## src/rtl/mcp3008_responder.sv

```systemverilog
// MCP3008-style SPI responder: decodes start/SGL/D2..D0 and returns a null bit plus an N-bit result, MSB first.
// Define MCP3008_LSB_TAIL_EN to repeat B1..B(N-1) LSB-first after B0, as the real device does.
module mcp3008_responder #(
  parameter int CHANNELS = 8,
  parameter int N        = 10
) (
  input  logic                       SCLK,
  input  logic                       reset_n,
  input  logic                       CS_n,
  input  logic                       DIN,
  input  logic [CHANNELS-1:0][N-1:0] chan_data,
  output logic                       DOUT,
  output logic                       DOUT_en,
  output logic [2:0]                 req_chan,
  output logic                       req_sgl,
  output logic                       sample_strobe,
  output logic                       frame_err
);

`ifdef MCP3008_LSB_TAIL_EN
  localparam bit TAIL_EN = 1'b1;
`else
  localparam bit TAIL_EN = 1'b0;
`endif

  localparam int            CW     = $clog2(2 * N + 1);
  localparam logic [CW-1:0] N_C    = CW'(N);
  localparam logic [CW-1:0] LAST_C = CW'(2 * N);

  typedef enum logic [2:0] {IDLE, CMD, SAMPLE, DATA, TAIL} state_e;

  state_e        state_q, state_d;
  logic [CW-1:0] cnt_q, cnt_d;
  logic [3:0]    cmd_q, cmd_d;
  logic [N-1:0]  shreg_q, shreg_d;
  logic [2:0]    req_chan_q, req_chan_d;
  logic          req_sgl_q, req_sgl_d;
  logic          strobe_q, strobe_d;
  logic          err_q, err_d;
  logic          active_q, active_d;
  logic          dout_q, dout_d;
  logic          dout_en_q, dout_en_d;

  logic [7:0][N-1:0] chan_ext;
  logic [2:0]        pos_idx, neg_idx;
  logic [N-1:0]      pos_val, neg_val, result;
  logic [N:0]        diff;

  // Missing channels read as 0; IN+ index is D2..D0 in both modes, IN- is its pair partner.
  always_comb begin
    chan_ext                 = '0;
    chan_ext[CHANNELS-1:0]   = chan_data;
    pos_idx                  = cmd_q[2:0];
    neg_idx                  = {cmd_q[2:1], ~cmd_q[0]};
    pos_val                  = chan_ext[pos_idx];
    neg_val                  = chan_ext[neg_idx];
    diff                     = {1'b0, pos_val} - {1'b0, neg_val};
    if (cmd_q[3])     result = pos_val;
    else if (diff[N]) result = '0;
    else              result = diff[N-1:0];
  end

  // NOTE: every _d starts from its hold value so no path leaves it unassigned (no latch).
  always_comb begin
    state_d    = state_q;
    cnt_d      = cnt_q;
    cmd_d      = cmd_q;
    shreg_d    = shreg_q;
    req_chan_d = req_chan_q;
    req_sgl_d  = req_sgl_q;
    strobe_d   = 1'b0;
    err_d      = 1'b0;
    if (CS_n) begin
      state_d = IDLE;
      cnt_d   = '0;
      err_d   = (state_q == CMD) || (state_q == SAMPLE) || (state_q == DATA);
    end else begin
      unique case (state_q)
        IDLE: if (DIN) begin
          state_d = CMD;
          cnt_d   = '0;
        end
        CMD: begin
          cmd_d = {cmd_q[2:0], DIN};
          cnt_d = cnt_q + 1'b1;
          if (cnt_q == CW'(3)) state_d = SAMPLE;
        end
        SAMPLE: begin
          shreg_d    = result;
          strobe_d   = 1'b1;
          req_chan_d = cmd_q[2:0];
          req_sgl_d  = cmd_q[3];
          cnt_d      = '0;
          state_d    = DATA;
        end
        DATA: begin
          cnt_d = cnt_q + 1'b1;
          if (cnt_q == N_C - 1'b1) state_d = TAIL;
        end
        TAIL: if (cnt_q != LAST_C) cnt_d = cnt_q + 1'b1;
        default: state_d = IDLE;
      endcase
    end
    active_d = (state_d == DATA) || (state_d == TAIL);
  end

  // Falling edge: cnt=0 is the null bit, cnt=k drives B(N-k); B0 lands in TAIL at cnt=N.
  always_comb begin
    dout_d    = 1'b0;
    dout_en_d = active_q;
    for (int i = 0; i < N; i++) begin
      if (state_q == DATA && cnt_q == CW'(N - i)) dout_d = shreg_q[i];
      if (state_q == TAIL && cnt_q == CW'(N + i) && (i == 0 || TAIL_EN)) dout_d = shreg_q[i];
    end
  end

  // NOTE: state flops use non-blocking assignment only; the shift register is reset with the rest so DOUT is defined.
  always_ff @(posedge SCLK or negedge reset_n) begin
    if (!reset_n) begin
      state_q    <= IDLE;
      cnt_q      <= '0;
      cmd_q      <= '0;
      shreg_q    <= '0;
      req_chan_q <= '0;
      req_sgl_q  <= 1'b0;
      strobe_q   <= 1'b0;
      err_q      <= 1'b0;
      active_q   <= 1'b0;
    end else begin
      state_q    <= state_d;
      cnt_q      <= cnt_d;
      cmd_q      <= cmd_d;
      shreg_q    <= shreg_d;
      req_chan_q <= req_chan_d;
      req_sgl_q  <= req_sgl_d;
      strobe_q   <= strobe_d;
      err_q      <= err_d;
      active_q   <= active_d;
    end
  end

  always_ff @(negedge SCLK or negedge reset_n) begin
    if (!reset_n) begin
      dout_q    <= 1'b0;
      dout_en_q <= 1'b0;
    end else begin
      dout_q    <= dout_d;
      dout_en_q <= dout_en_d;
    end
  end

  // Gating with the rising-edge active flag lets CS_n release the bus on the same rising edge.
  assign DOUT          = dout_q & active_q;
  assign DOUT_en       = dout_en_q & active_q;
  assign req_chan      = req_chan_q;
  assign req_sgl       = req_sgl_q;
  assign sample_strobe = strobe_q;
  assign frame_err     = err_q;

endmodule

```

## config.mk

```make
export PLATFORM = ihp-sg13g2
export DESIGN_NAME = mcp3008_responder
export DESIGN_NICKNAME = d
export VERILOG_FILES = /design/src/rtl/mcp3008_responder.sv
export SDC_FILE = /design/constraint.sdc
export NUM_CORES = 1
export LEC_CHECK = 0
export ABC_CLOCK_PERIOD_IN_PS = 2100
export BUFFER_PORTS_ARGS = -buffer_cell sg13g2_buf_2
export CAP_MARGIN = 20
export CORE_MARGIN = 20
export CORE_UTILIZATION = 50
export DETAILED_ROUTE_END_ITERATION = 8
export GPL_ROUTABILITY_DRIVEN = 0
export PLACE_DENSITY = 0.79
export SLEW_MARGIN = 20
export SYNTH_ARGS = -nofsm -noshare
export SYNTH_HDL_FRONTEND = slang
export SYNTH_SLANG_ARGS = --single-unit
```

## constraint.sdc

```tcl
create_clock -name SCLK -period 2.1 [get_ports SCLK]
set_clock_uncertainty 0.15 [all_clocks]
set_input_delay 0.21 -clock SCLK [delete_from_list [all_inputs] [get_ports SCLK]]
set_output_delay 0.21 -clock SCLK [all_outputs]
set_load 0.02 [all_outputs]
```

==> metrics.md, run 1 <==
| Metric | Value |
|---|---|
| Post-synth top area cell | `dfrbpq_1` |
| Worst Max-Slew Pin Slew | `0.3044 ns` |
| Largest net degree at the start of global routing | `9` |
| Share of the yosys chip area belonging to registers | `between 20 and 30%` |
| Failing checks | `setup timing` |
| Non-filler instance count after layout | `545` |
| Worst EP required | `2.05 ns` |
| P&R area growth vs syn | `35.06%` |
| CTS tree | `built` |
| Synthesized instance count | `333` |
| Pwr/cell area | `between 300 and 400 nW/um2` |
| Die Wd | `143.7 um` |
| DRC violations left | `0` |
| Main area contributors after synthesis | `dfrbpq_1 28%, mux4_1 15%, mux2_1 12%, nor2b_1 4.4%, o21ai_1 4.4%` |
| First-pass GRT wire length | `20,820 um` |
| Ratio of cells with drive above 1 in the final layout | `around a quarter` |
| Grt Metal2 use | `a little under a quarter` |
| Setup ws final | `-0.1593 ns` |
| CP max FO | `5` |
| Hold Vio Cnt, Final | `0` |
| Peak VDD IR | `around 0.0044 V` |
| Post-Syn Area per Cell | `16.13 um2` |
| IO buf count | `91` |
| Worst skew pair latency | `about 0.22 ns` |
| Vias | `3,296` |
| Worst rel slew slack | `87.86%` |
| Initial core utilization | `52.97%` |
| Antenna Violating Nets Remaining | `0` |
| Die Ht | `143.7 um` |
| MaxCap Viol Count | `0` |
| Total gr overflow | `0` |
| Clock Path Buffers | `2` |
| Fill cells | `473` |
| Final wirelength | `around 14,000 um` |
| Root buffer selected by CTS | `buf_4` |
| Metal4 usage | `0.4808%` |
| Min-Delay Path Class | `in -> reg` |
| Worst-path clk slew | `~0.040 ns` |
| Antenna violations before repair | `0` |
| Synth unique cells | `31` |
| CTS Buf Count | `9` |
| TNS Setup | `-1.302 ns` |
| Vias in the first global route | `3,179` |
| Crit path kind | `reg -> reg` |
| Post-Syn Area | `5372 um2` |
| Htree depth | `3` |
| Yosys reg bits | `31` |
| Wire length per cell | `25.51 um` |
| Die Area | `20,640 um2` |
| Leakage power | `231.4 nW` |
| Final period utilization | `107.6%` |
| Critical path arrival | `2.21 ns` |
| Outcome | `finished, violations left` |
| FMAX | `0.4426 GHz` |
| Metal3 usage | `14.31%` |
| Tot GR Track Use | `9.170%` |
| Drt pass-1 iters | `4` |
| Synth top area share | `28.27%` |
| Pins over their fanout limit | `0` |
| GR peak layer | `Metal2` |
| Final Setup Violations | `11` |
| CTS sink cnt | `31` |
| Tapcell Cnt | `0` |
| Startpoint Class | `flop` |
| # nets final | `628` |
| Vias per cell | `6.048` |
| Critical path endpoint category | `flop` |
| Hpwl dp | `11,090 um` |
| RSZ-0062 raised after global routing | `yes` |
| Tmin final | `roughly 2.3 ns` |
| Antenna Cells | `0` |
| Core area | `10,140 um2` |
| DP Cell Count | `504` |
| Syn nets | `roughly 420` |
| Ys Warns | `1` |
| Max-slew violations | `0` |
| Starting DRT DRC Count | `280` |
| Placement Setup Slack | `-0.2222 ns` |
| Num rows | `26` |
| IO Pins | `around 90` |
-- path summary, 6_finish.rpt --
| kind | slack (ns) | from | depth (start not counted) | to |
|---|---|---|---|---|
| worst max-delay path | -0.16 | cmd_q[2] | 14 | shreg_q[8] |
| worst min-delay path | 0.04 | DIN | 2 | cmd_q[0] |
| worst max register to register | -0.16 | cmd_q[2] | 14 | shreg_q[8] |
| worst min register to register | 0.14 | shreg_q[9] | 2 | shreg_q[9] |
| max in group asynchronous | 0.65 | reset_n | 1 | dout_en_q |
| min in group asynchronous | 0.07 | reset_n | 1 | frame_err |
-- Yosys cell counts --
| cell type | instances |
|---|---|
| a21o_1 | 2 |
| a21oi_1 | 19 |
| a221oi_1 | 5 |
| a22oi_1 | 15 |
| and2_1 | 10 |
| and3_1 | 1 |
| buf_1 | 14 |
| buf_16 | 1 |
| buf_4 | 3 |
| buf_8 | 2 |
| dfrbpq_1 | 31 |
| inv_1 | 10 |
| inv_2 | 2 |
| mux2_1 | 37 |
| mux4_1 | 21 |
| nand2_1 | 19 |
| nand2_2 | 1 |
| nand2b_1 | 15 |
| nand2b_2 | 2 |
| nand3_1 | 7 |
| nand3b_1 | 5 |
| nand4_1 | 10 |
| nor2_1 | 20 |
| nor2b_1 | 26 |
| nor3_1 | 6 |
| nor4_1 | 2 |
| o21ai_1 | 26 |
| or2_1 | 2 |
| or4_2 | 1 |
| xnor2_1 | 11 |
| xor2_1 | 7 |
-- stage by stage --
stage / instance area (um2) / power, mW / util, % / hold slack (ns)
after CTS: 7136 / 2.603 / 70.36 / 0.02100
final: 7256 / 2.633 / 71.54 / 0.03648
after global routing: 7256 / 2.780 / 71.54 / 0.01612
after detailed placement: 6759 / 2.225 / 66.64 / 0.1295
after global placement: 6759 / 2.179 / 66.64 / 0.1224
after floorplan: 5382 / 1.840 / - / 0.1123
-- timing repair --
| item | 4_1_cts | 5_1_grt |
|---|---|---|
| endpoints found under the setup margin | 11 | 16 |
| pin swaps | 18 | 15 |
| resized for setup | 16 | 17 |
| hold endpoints to repair | 2 | 0 |
| hold buffers | 1 | 0 |
| setup buffers | 21 | 9 |
-- area by class of cell --
cell class | count | area, um2 | area share, %
Clock buffer | 11 | 145.2 | 2.000
Clock inverter | 3 | 16.33 | 0.2251
Inverter | 11 | 63.50 | 0.8752
Multi-Input combinational cell | 270 | 3611 | 49.76
Sequential cell | 31 | 1524 | 21.01
Timing Repair Buffer | 219 | 1896 | 26.13
-- sequential cells by signal, indices dropped and copies added (netlist names) --
name	flops
shreg_q	10
dout_q	1
req_sgl	1
cmd_q	4
active_q	1
req_chan	3
sample_strobe	1
cnt_q	5
dout_en_q	1
frame_err	1
state_q	3
-- cells in the final DEF, fill, tap and decap left out, types with 16 or more instances in the layout --
master | Yosys | final
o21ai_1 | 26 | 26
buf_1 | 14 | 113
nor2_1 | 20 | 19
dfrbpq_1 | 31 | 28
buf_2 | 0 | 98
mux2_1 | 37 | 32
nand2_1 | 19 | 18
nor2b_1 | 26 | 23
a21oi_1 | 19 | 16
mux4_1 | 21 | 21
-- worst max-delay path, stage by stage (launching register included) --
cell      delay, ns
dfrbpq_2       0.20
buf_8          0.09
mux2_1         0.16
nor2b_1        0.15
mux4_1         0.21
a221oi_1       0.10
o21ai_1        0.21
buf_1          0.13
buf_1          0.07
nand3_1        0.15
a21oi_2        0.11
o21ai_1        0.07
mux2_1         0.13
xor2_1         0.11
o21ai_1        0.08
-- kinds of logic (layout without fill, tap and decap cells) --
group	after synthesis	in the layout	share of synthesized area, %
xor gates and xnor gates	18	18	4.864
AOI/OAI and AO/OA	67	67	12.45
buffers and inverters	32	244	5.708
muxes	58	58	27.39
DFF	31	31	28.27
and+or+nand+nor	127	127	21.31
-- power by group --
group          switching (mW)  internal (mW)  total, mW
Combinational           0.637          0.796       1.43
Sequential             0.0257          0.847      0.873
Clock                   0.157          0.172      0.329
Total                   0.819           1.81       2.63
-- metal layers --
layer | wire length, um | vias to the layer above | share of wire [%]
Metal2 | 7222 | 1478 | 52
Metal1 | - | 1686 | -
Metal5 | 5 | - | 0.036
Metal3 | 5932 | 130 | 43
Metal4 | 744 | 2 | 5.4
Note: power is estimated with default switching activity, not from simulation.
==> run 2: changes to the inputs <==
- PLACE_DENSITY: 0.79 -> 0.8
==> run 2 against run 1 <==
Routed wire length decreased by 5.8%; largest power group unchanged; critical path type unchanged; highest routed layer is now Metal4; the flow still finishes with violations (setup timing); die area unchanged; critical path depth decreased by 1; critical endpoint is now shreg_q[7].
==> metrics.md, run 2 (synthesis results as in run 1) <==
| Metric | Value |
|---|---|
| Min-Delay Path Class | `in -> reg (unchanged)` |
| Initial core utilization | `52.97% (unchanged)` |
| Vias | `3,202 (was 3,296)` |
| Wire length per cell | `24.53 um (was 25.51 um)` |
| Flip-flop count of the largest register after layout | `10 (unchanged)` |
| Sequential share of power | `32.9% (was 33.1%)` |
| Die Ht | `143.7 um (unchanged)` |
| Tapcell Cnt | `0 (unchanged)` |
| Pwr/cell area | `372.7 nW/um2 (was 362.9 nW/um2)` |
| Worst Max-Slew Pin Slew | `0.2720 ns (was 0.3044 ns)` |
| DRC violations left | `0 (unchanged)` |
| CTS Buf Count | `9 (unchanged)` |
| Startpoint Class | `flop (unchanged)` |
| Metal2 WL | `6679 um (was 7222 um)` |
| Commonest non-fill, non-tap cell in the layout | `buf_1 (unchanged)` |
| IO buf count | `91 (unchanged)` |
| MaxCap Viol Count | `0 (unchanged)` |
| First-pass GRT wire length | `20,690 um (was 20,820 um)` |
| P&R area growth vs syn | `32.66% (was 35.06%)` |
| Starting DRT DRC Count | `155 (was 280)` |
| Ratio of cells with drive above 1 in the final layout | `24.34% (was 25.87%)` |
| RSZ-0062 raised after global routing | `yes (unchanged)` |
| Num rows | `26 (unchanged)` |
| Vias in the first global route | `3,248 (was 3,179)` |
| # nets final | `617 (was 628)` |
| Fill cells | `495 (was 473)` |
| Routed wl Metal4 | `517 um (was 744 um)` |
| Antenna Cells | `0 (unchanged)` |
| Top reg by flops | `shreg_q (unchanged)` |
| Sequential standard cell area | `1526 um2 (was 1524 um2)` |
| FMAX | `0.4288 GHz (was 0.4426 GHz)` |
| Comb pwr share | `55.0% (was 54.4%)` |
| Outcome | `finished, violations left (unchanged)` |
| Die Wd | `143.7 um (unchanged)` |
| Largest net degree at the start of global routing | `9 (unchanged)` |
| Vias per cell | `5.996 (was 6.048)` |
| Critical path arrival | `2.27 ns (was 2.21 ns)` |
| Drt pass-1 iters | `4 (unchanged)` |
| Tot GR Track Use | `8.970% (was 9.170%)` |
| Tmin final | `2.332 ns (was 2.259 ns)` |
| Core area | `10,140 um2 (unchanged)` |
| Metal3 WL post-DR | `5902 um (was 5932 um)` |
| Final period utilization | `111.1% (was 107.6%)` |
| CTS sink cnt | `31 (unchanged)` |
| Critical path endpoint category | `flop (unchanged)` |
| Power Internal | `1.836 mW (was 1.814 mW)` |
| Switching power | `0.8203 mW (was 0.8191 mW)` |
| CP max FO | `8 (was 5)` |
| Worst EP required | `2.04 ns (was 2.05 ns)` |
| Commonest non-fill, non-tap cells in the layout | `106 x buf_1, 96 x buf_2, 37 x mux2_1 (was 113 x buf_1, 98 x buf_2, 32 x mux2_1)` |
| Pins over their fanout limit | `0 (unchanged)` |
| Placement Setup Slack | `-0.2235 ns (was -0.2222 ns)` |
| Non-filler instance count after layout | `534 (was 545)` |
| DP Cell Count | `497 (was 504)` |
| Antenna violations before repair | `0 (unchanged)` |
| Worst-path clk slew | `0.04 ns (about the same)` |
| Setup ws final | `-0.2322 ns (was -0.1593 ns)` |
| Root buffer selected by CTS | `buf_4 (unchanged)` |
| Area of the multi-input gates | `3578 um2 (was 3611 um2)` |
| Top Registers | `shreg_q x10, cnt_q x5, cmd_q x4 (unchanged)` |
| Final wirelength | `13,100 um (was 13,910 um)` |
| Hold Vio Cnt, Final | `0 (unchanged)` |
| Total gr overflow | `0 (unchanged)` |
| Hpwl dp | `10,940 um (was 11,090 um)` |
| Switch share | `30.88% (was 31.10%)` |
| Leakage power | `234.7 nW (was 231.4 nW)` |
| Final Setup Violations | `10 (was 11)` |
| Die Area | `20,640 um2 (unchanged)` |
| Htree depth | `3 (unchanged)` |
| Max-slew violations | `0 (unchanged)` |
| IO Pins | `92 (unchanged)` |
| Clock Path Buffers | `2 (unchanged)` |
| Crit path kind | `reg -> reg (unchanged)` |
| Failing checks | `setup timing (unchanged)` |
| Worst rel slew slack | `89.15% (was 87.86%)` |
| CTS tree | `built (unchanged)` |
| Clock group share of total power | `12.0% (was 12.5%)` |
| Antenna Violating Nets Remaining | `0 (unchanged)` |
| Peak VDD IR | `0.003322 V (was 0.004369 V)` |
| Worst skew pair latency | `0.23 ns (was 0.22 ns)` |
run 2: cell types whose count changed in the layout (fill, tap and decap cells not counted), moves of 2 or more:
cell	before	now
buf_1	113	106
mux2_1	32	37
buf_4	12	10
buf_2	98	96
mux2_2	5	0
run 2: layer usage:
metal | GRT usage, % | share of wire, % | vias to the layer above
Metal5 | 0 | 0 | -
Metal3 | 14.62 | 45 | 105
Metal4 | 0.06868 | 3.9 | 0
Metal2 | 22.02 | 51 | 1430
Metal1 | - | - | 1667
run 2: final cells by class:
class                           count  area share, %
Clock buffer                       11          2.037
Clock inverter                      3         0.2291
Inverter                           11         0.8910
Multi-Input combinational cell    270          50.20
Sequential cell                    31          21.41
Timing Repair Buffer              208          25.23
run 2: what timing repair did:
action,CTS,global route
setup endpoints to repair,10,11
hold endpoints to repair,2,0
gates cloned,0,0
gates resized for setup,4,10
hold buffers,1,0
setup buffers,14,10
pin swaps,12,13
run 2: power groups by stage:
stage	sequential [mW]	combinational, mW	clock [mW]
3_5_place_dp	0.881	1.34	0.00565
5_1_grt	0.878	1.57	0.355
6_report	0.874	1.46	0.320
3_3_place_gp	0.879	1.30	0.00565
4_1_cts	0.875	1.40	0.327
2_1_floorplan	0.869	0.966	0.00565
run 2: critical path, stage by stage (launching register included):
cell      delay [ns]
dfrbpq_2        0.22
buf_8           0.09
mux2_1          0.19
nor2b_2         0.10
mux4_1          0.19
a221oi_1        0.23
o21ai_1         0.15
buf_1           0.10
nand4_1         0.05
nand4_1         0.17
a221oi_1        0.19
or4_2           0.14
nand2_2         0.12
o21ai_1         0.11
run 2: path summary, 6_finish.rpt:
check | startpoint | depth (start not counted) | end | slack (ns)
setup / recovery | cmd_q[2] | 13 | shreg_q[7] | -0.23
hold / removal | DIN | 2 | cmd_q[0] | 0.04
setup reg to reg | cmd_q[2] | 13 | shreg_q[7] | -0.23
hold reg to reg | req_chan[0] | 2 | req_chan[0] | 0.13
max in group asynchronous | reset_n | 1 | dout_en_q | 0.64
min in group asynchronous | reset_n | 1 | frame_err | 0.08
run 2: per-stage QoR:
step | hold WS, ns | cell area [um2] | total power [mW] | TNS (ns) | util (%)
after floorplan | 0.1123 | 5382 | 1.840 | 0 | -
after global placement | 0.1243 | 6742 | 2.188 | -0.7007 | 66.48
after detailed placement | 0.1305 | 6742 | 2.228 | -1.835 | 66.48
final | 0.04254 | 7127 | 2.656 | -2.023 | 70.27
after CTS | 0.03545 | 7027 | 2.600 | -1.360 | 69.28
after global routing | 0.02694 | 7127 | 2.805 | -3.425 | 70.27
==> run 3: changes to the inputs <==
- CELL_PAD_IN_SITES_DETAIL_PLACEMENT: not set -> 1
- CELL_PAD_IN_SITES_GLOBAL_PLACEMENT: not set -> 1
- CORE_UTILIZATION: 50 -> 39
==> run 3 against run 2 <==
Critical path type unchanged; the run still ends with setup timing unresolved; highest routed layer unchanged; clock-buffer cell count shrank 1; final cell count down 1.7%; via count down 2.1%; sequential cell count did not move; routed wire length up 8.1%; global-route usage decreased by 1.2 points; sequential power is 0.5% lower; final area shrank 0.71%.
==> metrics.md, run 3 (synthesis results as in run 1) <==
| Metric | Value |
|---|---|
| Outcome | `finished, violations left (unchanged)` |
| Failing checks | `setup timing (unchanged)` |
| Die Area | `24,770 um2 (was 20,640 um2)` |
| Critical path endpoint category | `flop (unchanged)` |
| Worst-path clk slew | `0.04 ns (about the same)` |
| Min-Delay Path Class | `in -> async (was in -> reg)` |
| Tmin final | `2.252 ns (was 2.332 ns)` |
| Pwr/cell area | `371.5 nW/um2 (was 372.7 nW/um2)` |
| CP max FO | `8 (unchanged)` |
| Crit path launch | `cmd_q[2] (unchanged)` |
| First-pass GRT wire length | `21,760 um (was 20,690 um)` |
| Worst rel slew slack | `87.85% (was 89.15%)` |
| # nets final | `609 (was 617)` |
| Area after DPL | `6746 um2 (was 6742 um2)` |
| Vias in the first global route | `3,327 (was 3,248)` |
| Critical path arrival | `2.18 ns (was 2.27 ns)` |
| Switching power | `0.8254 mW (was 0.8203 mW)` |
| Clock Path Buffers | `2 (unchanged)` |
| Peak VDD IR | `0.003396 V (was 0.003322 V)` |
| CP peak stage delay | `0.21 ns (was 0.23 ns)` |
| Levels on crit path | `12 (was 13)` |
| Hold Vio Cnt, Final | `0 (unchanged)` |
| Routed wl Metal4 | `140 um (was 517 um)` |
| Switch share | `31.40% (was 30.88%)` |
| Cell family with most CP delay | `compound AO/OA/AOI/OAI gates (unchanged)` |
| Final Cell Area | `7076 um2 (was 7127 um2)` |
| Worst EP required | `2.03 ns (was 2.04 ns)` |
| Root buffer selected by CTS | `buf_4 (unchanged)` |
| IO buf count | `91 (unchanged)` |
| Metal2 WL | `8014 um (was 6679 um)` |
| Pins over their fanout limit | `0 (unchanged)` |
| Ratio of cells with drive above 1 in the final layout | `26.10% (was 24.34%)` |
| Placement Setup Slack | `-0.1936 ns (was -0.2235 ns)` |
| Metal3 WL post-DR | `6002 um (was 5902 um)` |
| Die Wd | `157.4 um (was 143.7 um)` |
| Clock group share of total power | `11.8% (was 12.0%)` |
| Hpwl dp | `11,950 um (was 10,940 um)` |
| Max-slew violations | `0 (unchanged)` |
| Num rows | `30 (was 26)` |
| Initial core utilization | `40.45% (was 52.97%)` |
| Wire length per cell | `26.97 um (was 24.53 um)` |
| Commonest non-fill, non-tap cells in the layout | `97 x buf_2, 96 x buf_1, 35 x mux2_1 (was 106 x buf_1, 96 x buf_2, 37 x mux2_1)` |
| Flip-flop count of the largest register after layout | `10 (unchanged)` |
| Worst Max-Slew Pin Slew | `0.3047 ns (was 0.2720 ns)` |
| FF-to-FF setup slack | `-0.15 ns (was -0.23 ns)` |
| R2R depth | `12 (was 13)` |
| CTS sink cnt | `31 (unchanged)` |
| P&R area growth vs syn | `31.71% (was 32.66%)` |
| Setup ws final | `-0.1523 ns (was -0.2322 ns)` |
| CTS tree | `built (unchanged)` |
| Commonest non-fill, non-tap cell in the layout | `buf_2 (was buf_1)` |
| Final wirelength | `14,160 um (was 13,100 um)` |
| Power Total | `2.629 mW (was 2.656 mW)` |
| Worst skew pair latency | `0.22 ns (was 0.23 ns)` |
| Largest net degree at the start of global routing | `9 (unchanged)` |
| Antenna Cells | `0 (unchanged)` |
| Total gr overflow | `0 (unchanged)` |
| Core area | `13,280 um2 (was 10,140 um2)` |
| Final Setup Violations | `10 (unchanged)` |
| Final period utilization | `107.3% (was 111.1%)` |
| Bufs and invs on worst path | `1 (was 2)` |
| Startpoint Class | `flop (unchanged)` |
| Power Internal | `1.803 mW (was 1.836 mW)` |
| Critical path cell sequence | `buf_8 -> mux2_1 -> nor2b_2 -> mux4_1 -> a221oi_1 -> o21ai_1 -> nand4_1 -> nand4_1 -> a221oi_1 -> or4_2 -> nand2_2 -> o21ai_1 (was buf_8 -> mux2_1 -> nor2b_2 -> mux4_1 -> a221oi_1 -> o21ai_1 -> buf_1 -> nand4_1 -> nand4_1 -> a221oi_1 -> or4_2 -> nand2_2 -> o21ai_1)` |
| Vias | `3,134 (was 3,202)` |
| Tot GR Track Use | `7.758% (was 8.970%)` |
| Die Ht | `157.4 um (was 143.7 um)` |
| TNS Setup | `-1.298 ns (was -2.023 ns)` |
| FMAX | `0.4440 GHz (was 0.4288 GHz)` |
| Slowest CP cell | `a221oi_1 (unchanged)` |
| Reg2reg start | `cmd_q[2] (unchanged)` |
| Leakage power | `366.5 nW (was 234.7 nW)` |
| Antenna Violating Nets Remaining | `0 (unchanged)` |
| Final core occ | `53.28% (was 70.27%)` |
| Worst r2r dst | `shreg_q[8] (was shreg_q[7])` |
| Top reg by flops | `shreg_q (unchanged)` |
| CTS Buf Count | `9 (unchanged)` |
| Vias per cell | `5.970 (was 5.996)` |
| MaxCap Viol Count | `0 (unchanged)` |
| Htree depth | `3 (unchanged)` |
| Starting DRT DRC Count | `158 (was 155)` |
| Sequential share of power | `33.1% (was 32.9%)` |
| Top Registers | `shreg_q x10, cnt_q x5, cmd_q x4 (unchanged)` |
| RSZ-0062 raised after global routing | `yes (unchanged)` |
| DRC violations left | `0 (unchanged)` |
| IO Pins | `92 (unchanged)` |
| Comb pwr share | `55.1% (was 55.0%)` |
| Drt pass-1 iters | `4 (unchanged)` |
| Crit path kind | `reg -> reg (unchanged)` |
| Tapcell Cnt | `0 (unchanged)` |
| Antenna violations before repair | `0 (unchanged)` |
==> run 3: cell types whose count changed in the layout (fill, tap and decap cells not counted), sizes merged <==
cell / before / now
buf: 218 / 209
==> run 3: layer usage <==
| metal | part of all wire (%) | GRT usage, % |
|---|---|---|
| Metal2 | 57 | 19.93 |
| Metal5 | 0 | 0 |
| Metal3 | 42 | 12.02 |
| Metal4 | 0.99 | 0 |
==> run 3: stage by stage <==
| stage | hold WS [ns] | std cells |
|---|---|---|
| 2_1_floorplan | 0.1123 | 333 |
| 3_3_place_gp | 0.1242 | 503 |
| 3_5_place_dp | 0.1292 | 503 |
| 4_1_cts | 0.03277 | 519 |
| 5_1_grt | 0.02721 | 525 |
| 6_report | 0.04384 | 525 |
==> run 3: power by group through the flow <==
stage,logic (mW),registers (mW),clock network [mW]
2_1_floorplan,0.966,0.869,0.00565
3_3_place_gp,1.32,0.874,0.00565
3_5_place_dp,1.37,0.875,0.00565
4_1_cts,1.38,0.870,0.317
5_1_grt,1.56,0.873,0.341
6_report,1.45,0.870,0.311
==> run 3: what timing repair did <==
action                                 4_1_cts  5_1_grt
setup endpoints to repair                   11       11
hold buffers                                 1        0
resized for setup                            9       14
pin swaps                                   16       13
endpoints found under the hold margin        2        0
setup buffers                                3        6
==> run 3: area by class of cell <==
type / instances / area (um2)
Clock buffer: 10 / 137.9
Multi-Input combinational cell: 270 / 3607
Clock inverter: 3 / 16.33
Inverter: 11 / 63.50
Fill cell: 988 / 6205
Timing Repair Buffer: 200 / 1724
Sequential cell: 31 / 1528
==> run 3: how the worst max path moves through the flow <==
stage	end	slack [ns]
detailed placement	shreg_q[8]	-0.19
floorplan	shreg_q[0]	0.01
CTS	shreg_q[8]	-0.17
global placement	shreg_q[8]	-0.09
global route	shreg_q[8]	-0.27
finish	shreg_q[8]	-0.15
==> run 3: worst reg2reg max path, delay by kind of cell, from the launching register on <==
family / cells / stage delay (ns)
compound gates: 4 / 0.68
buf+inv: 1 / 0.08
flops: 1 / 0.20
mux: 2 / 0.38
simple gates: 5 / 0.62
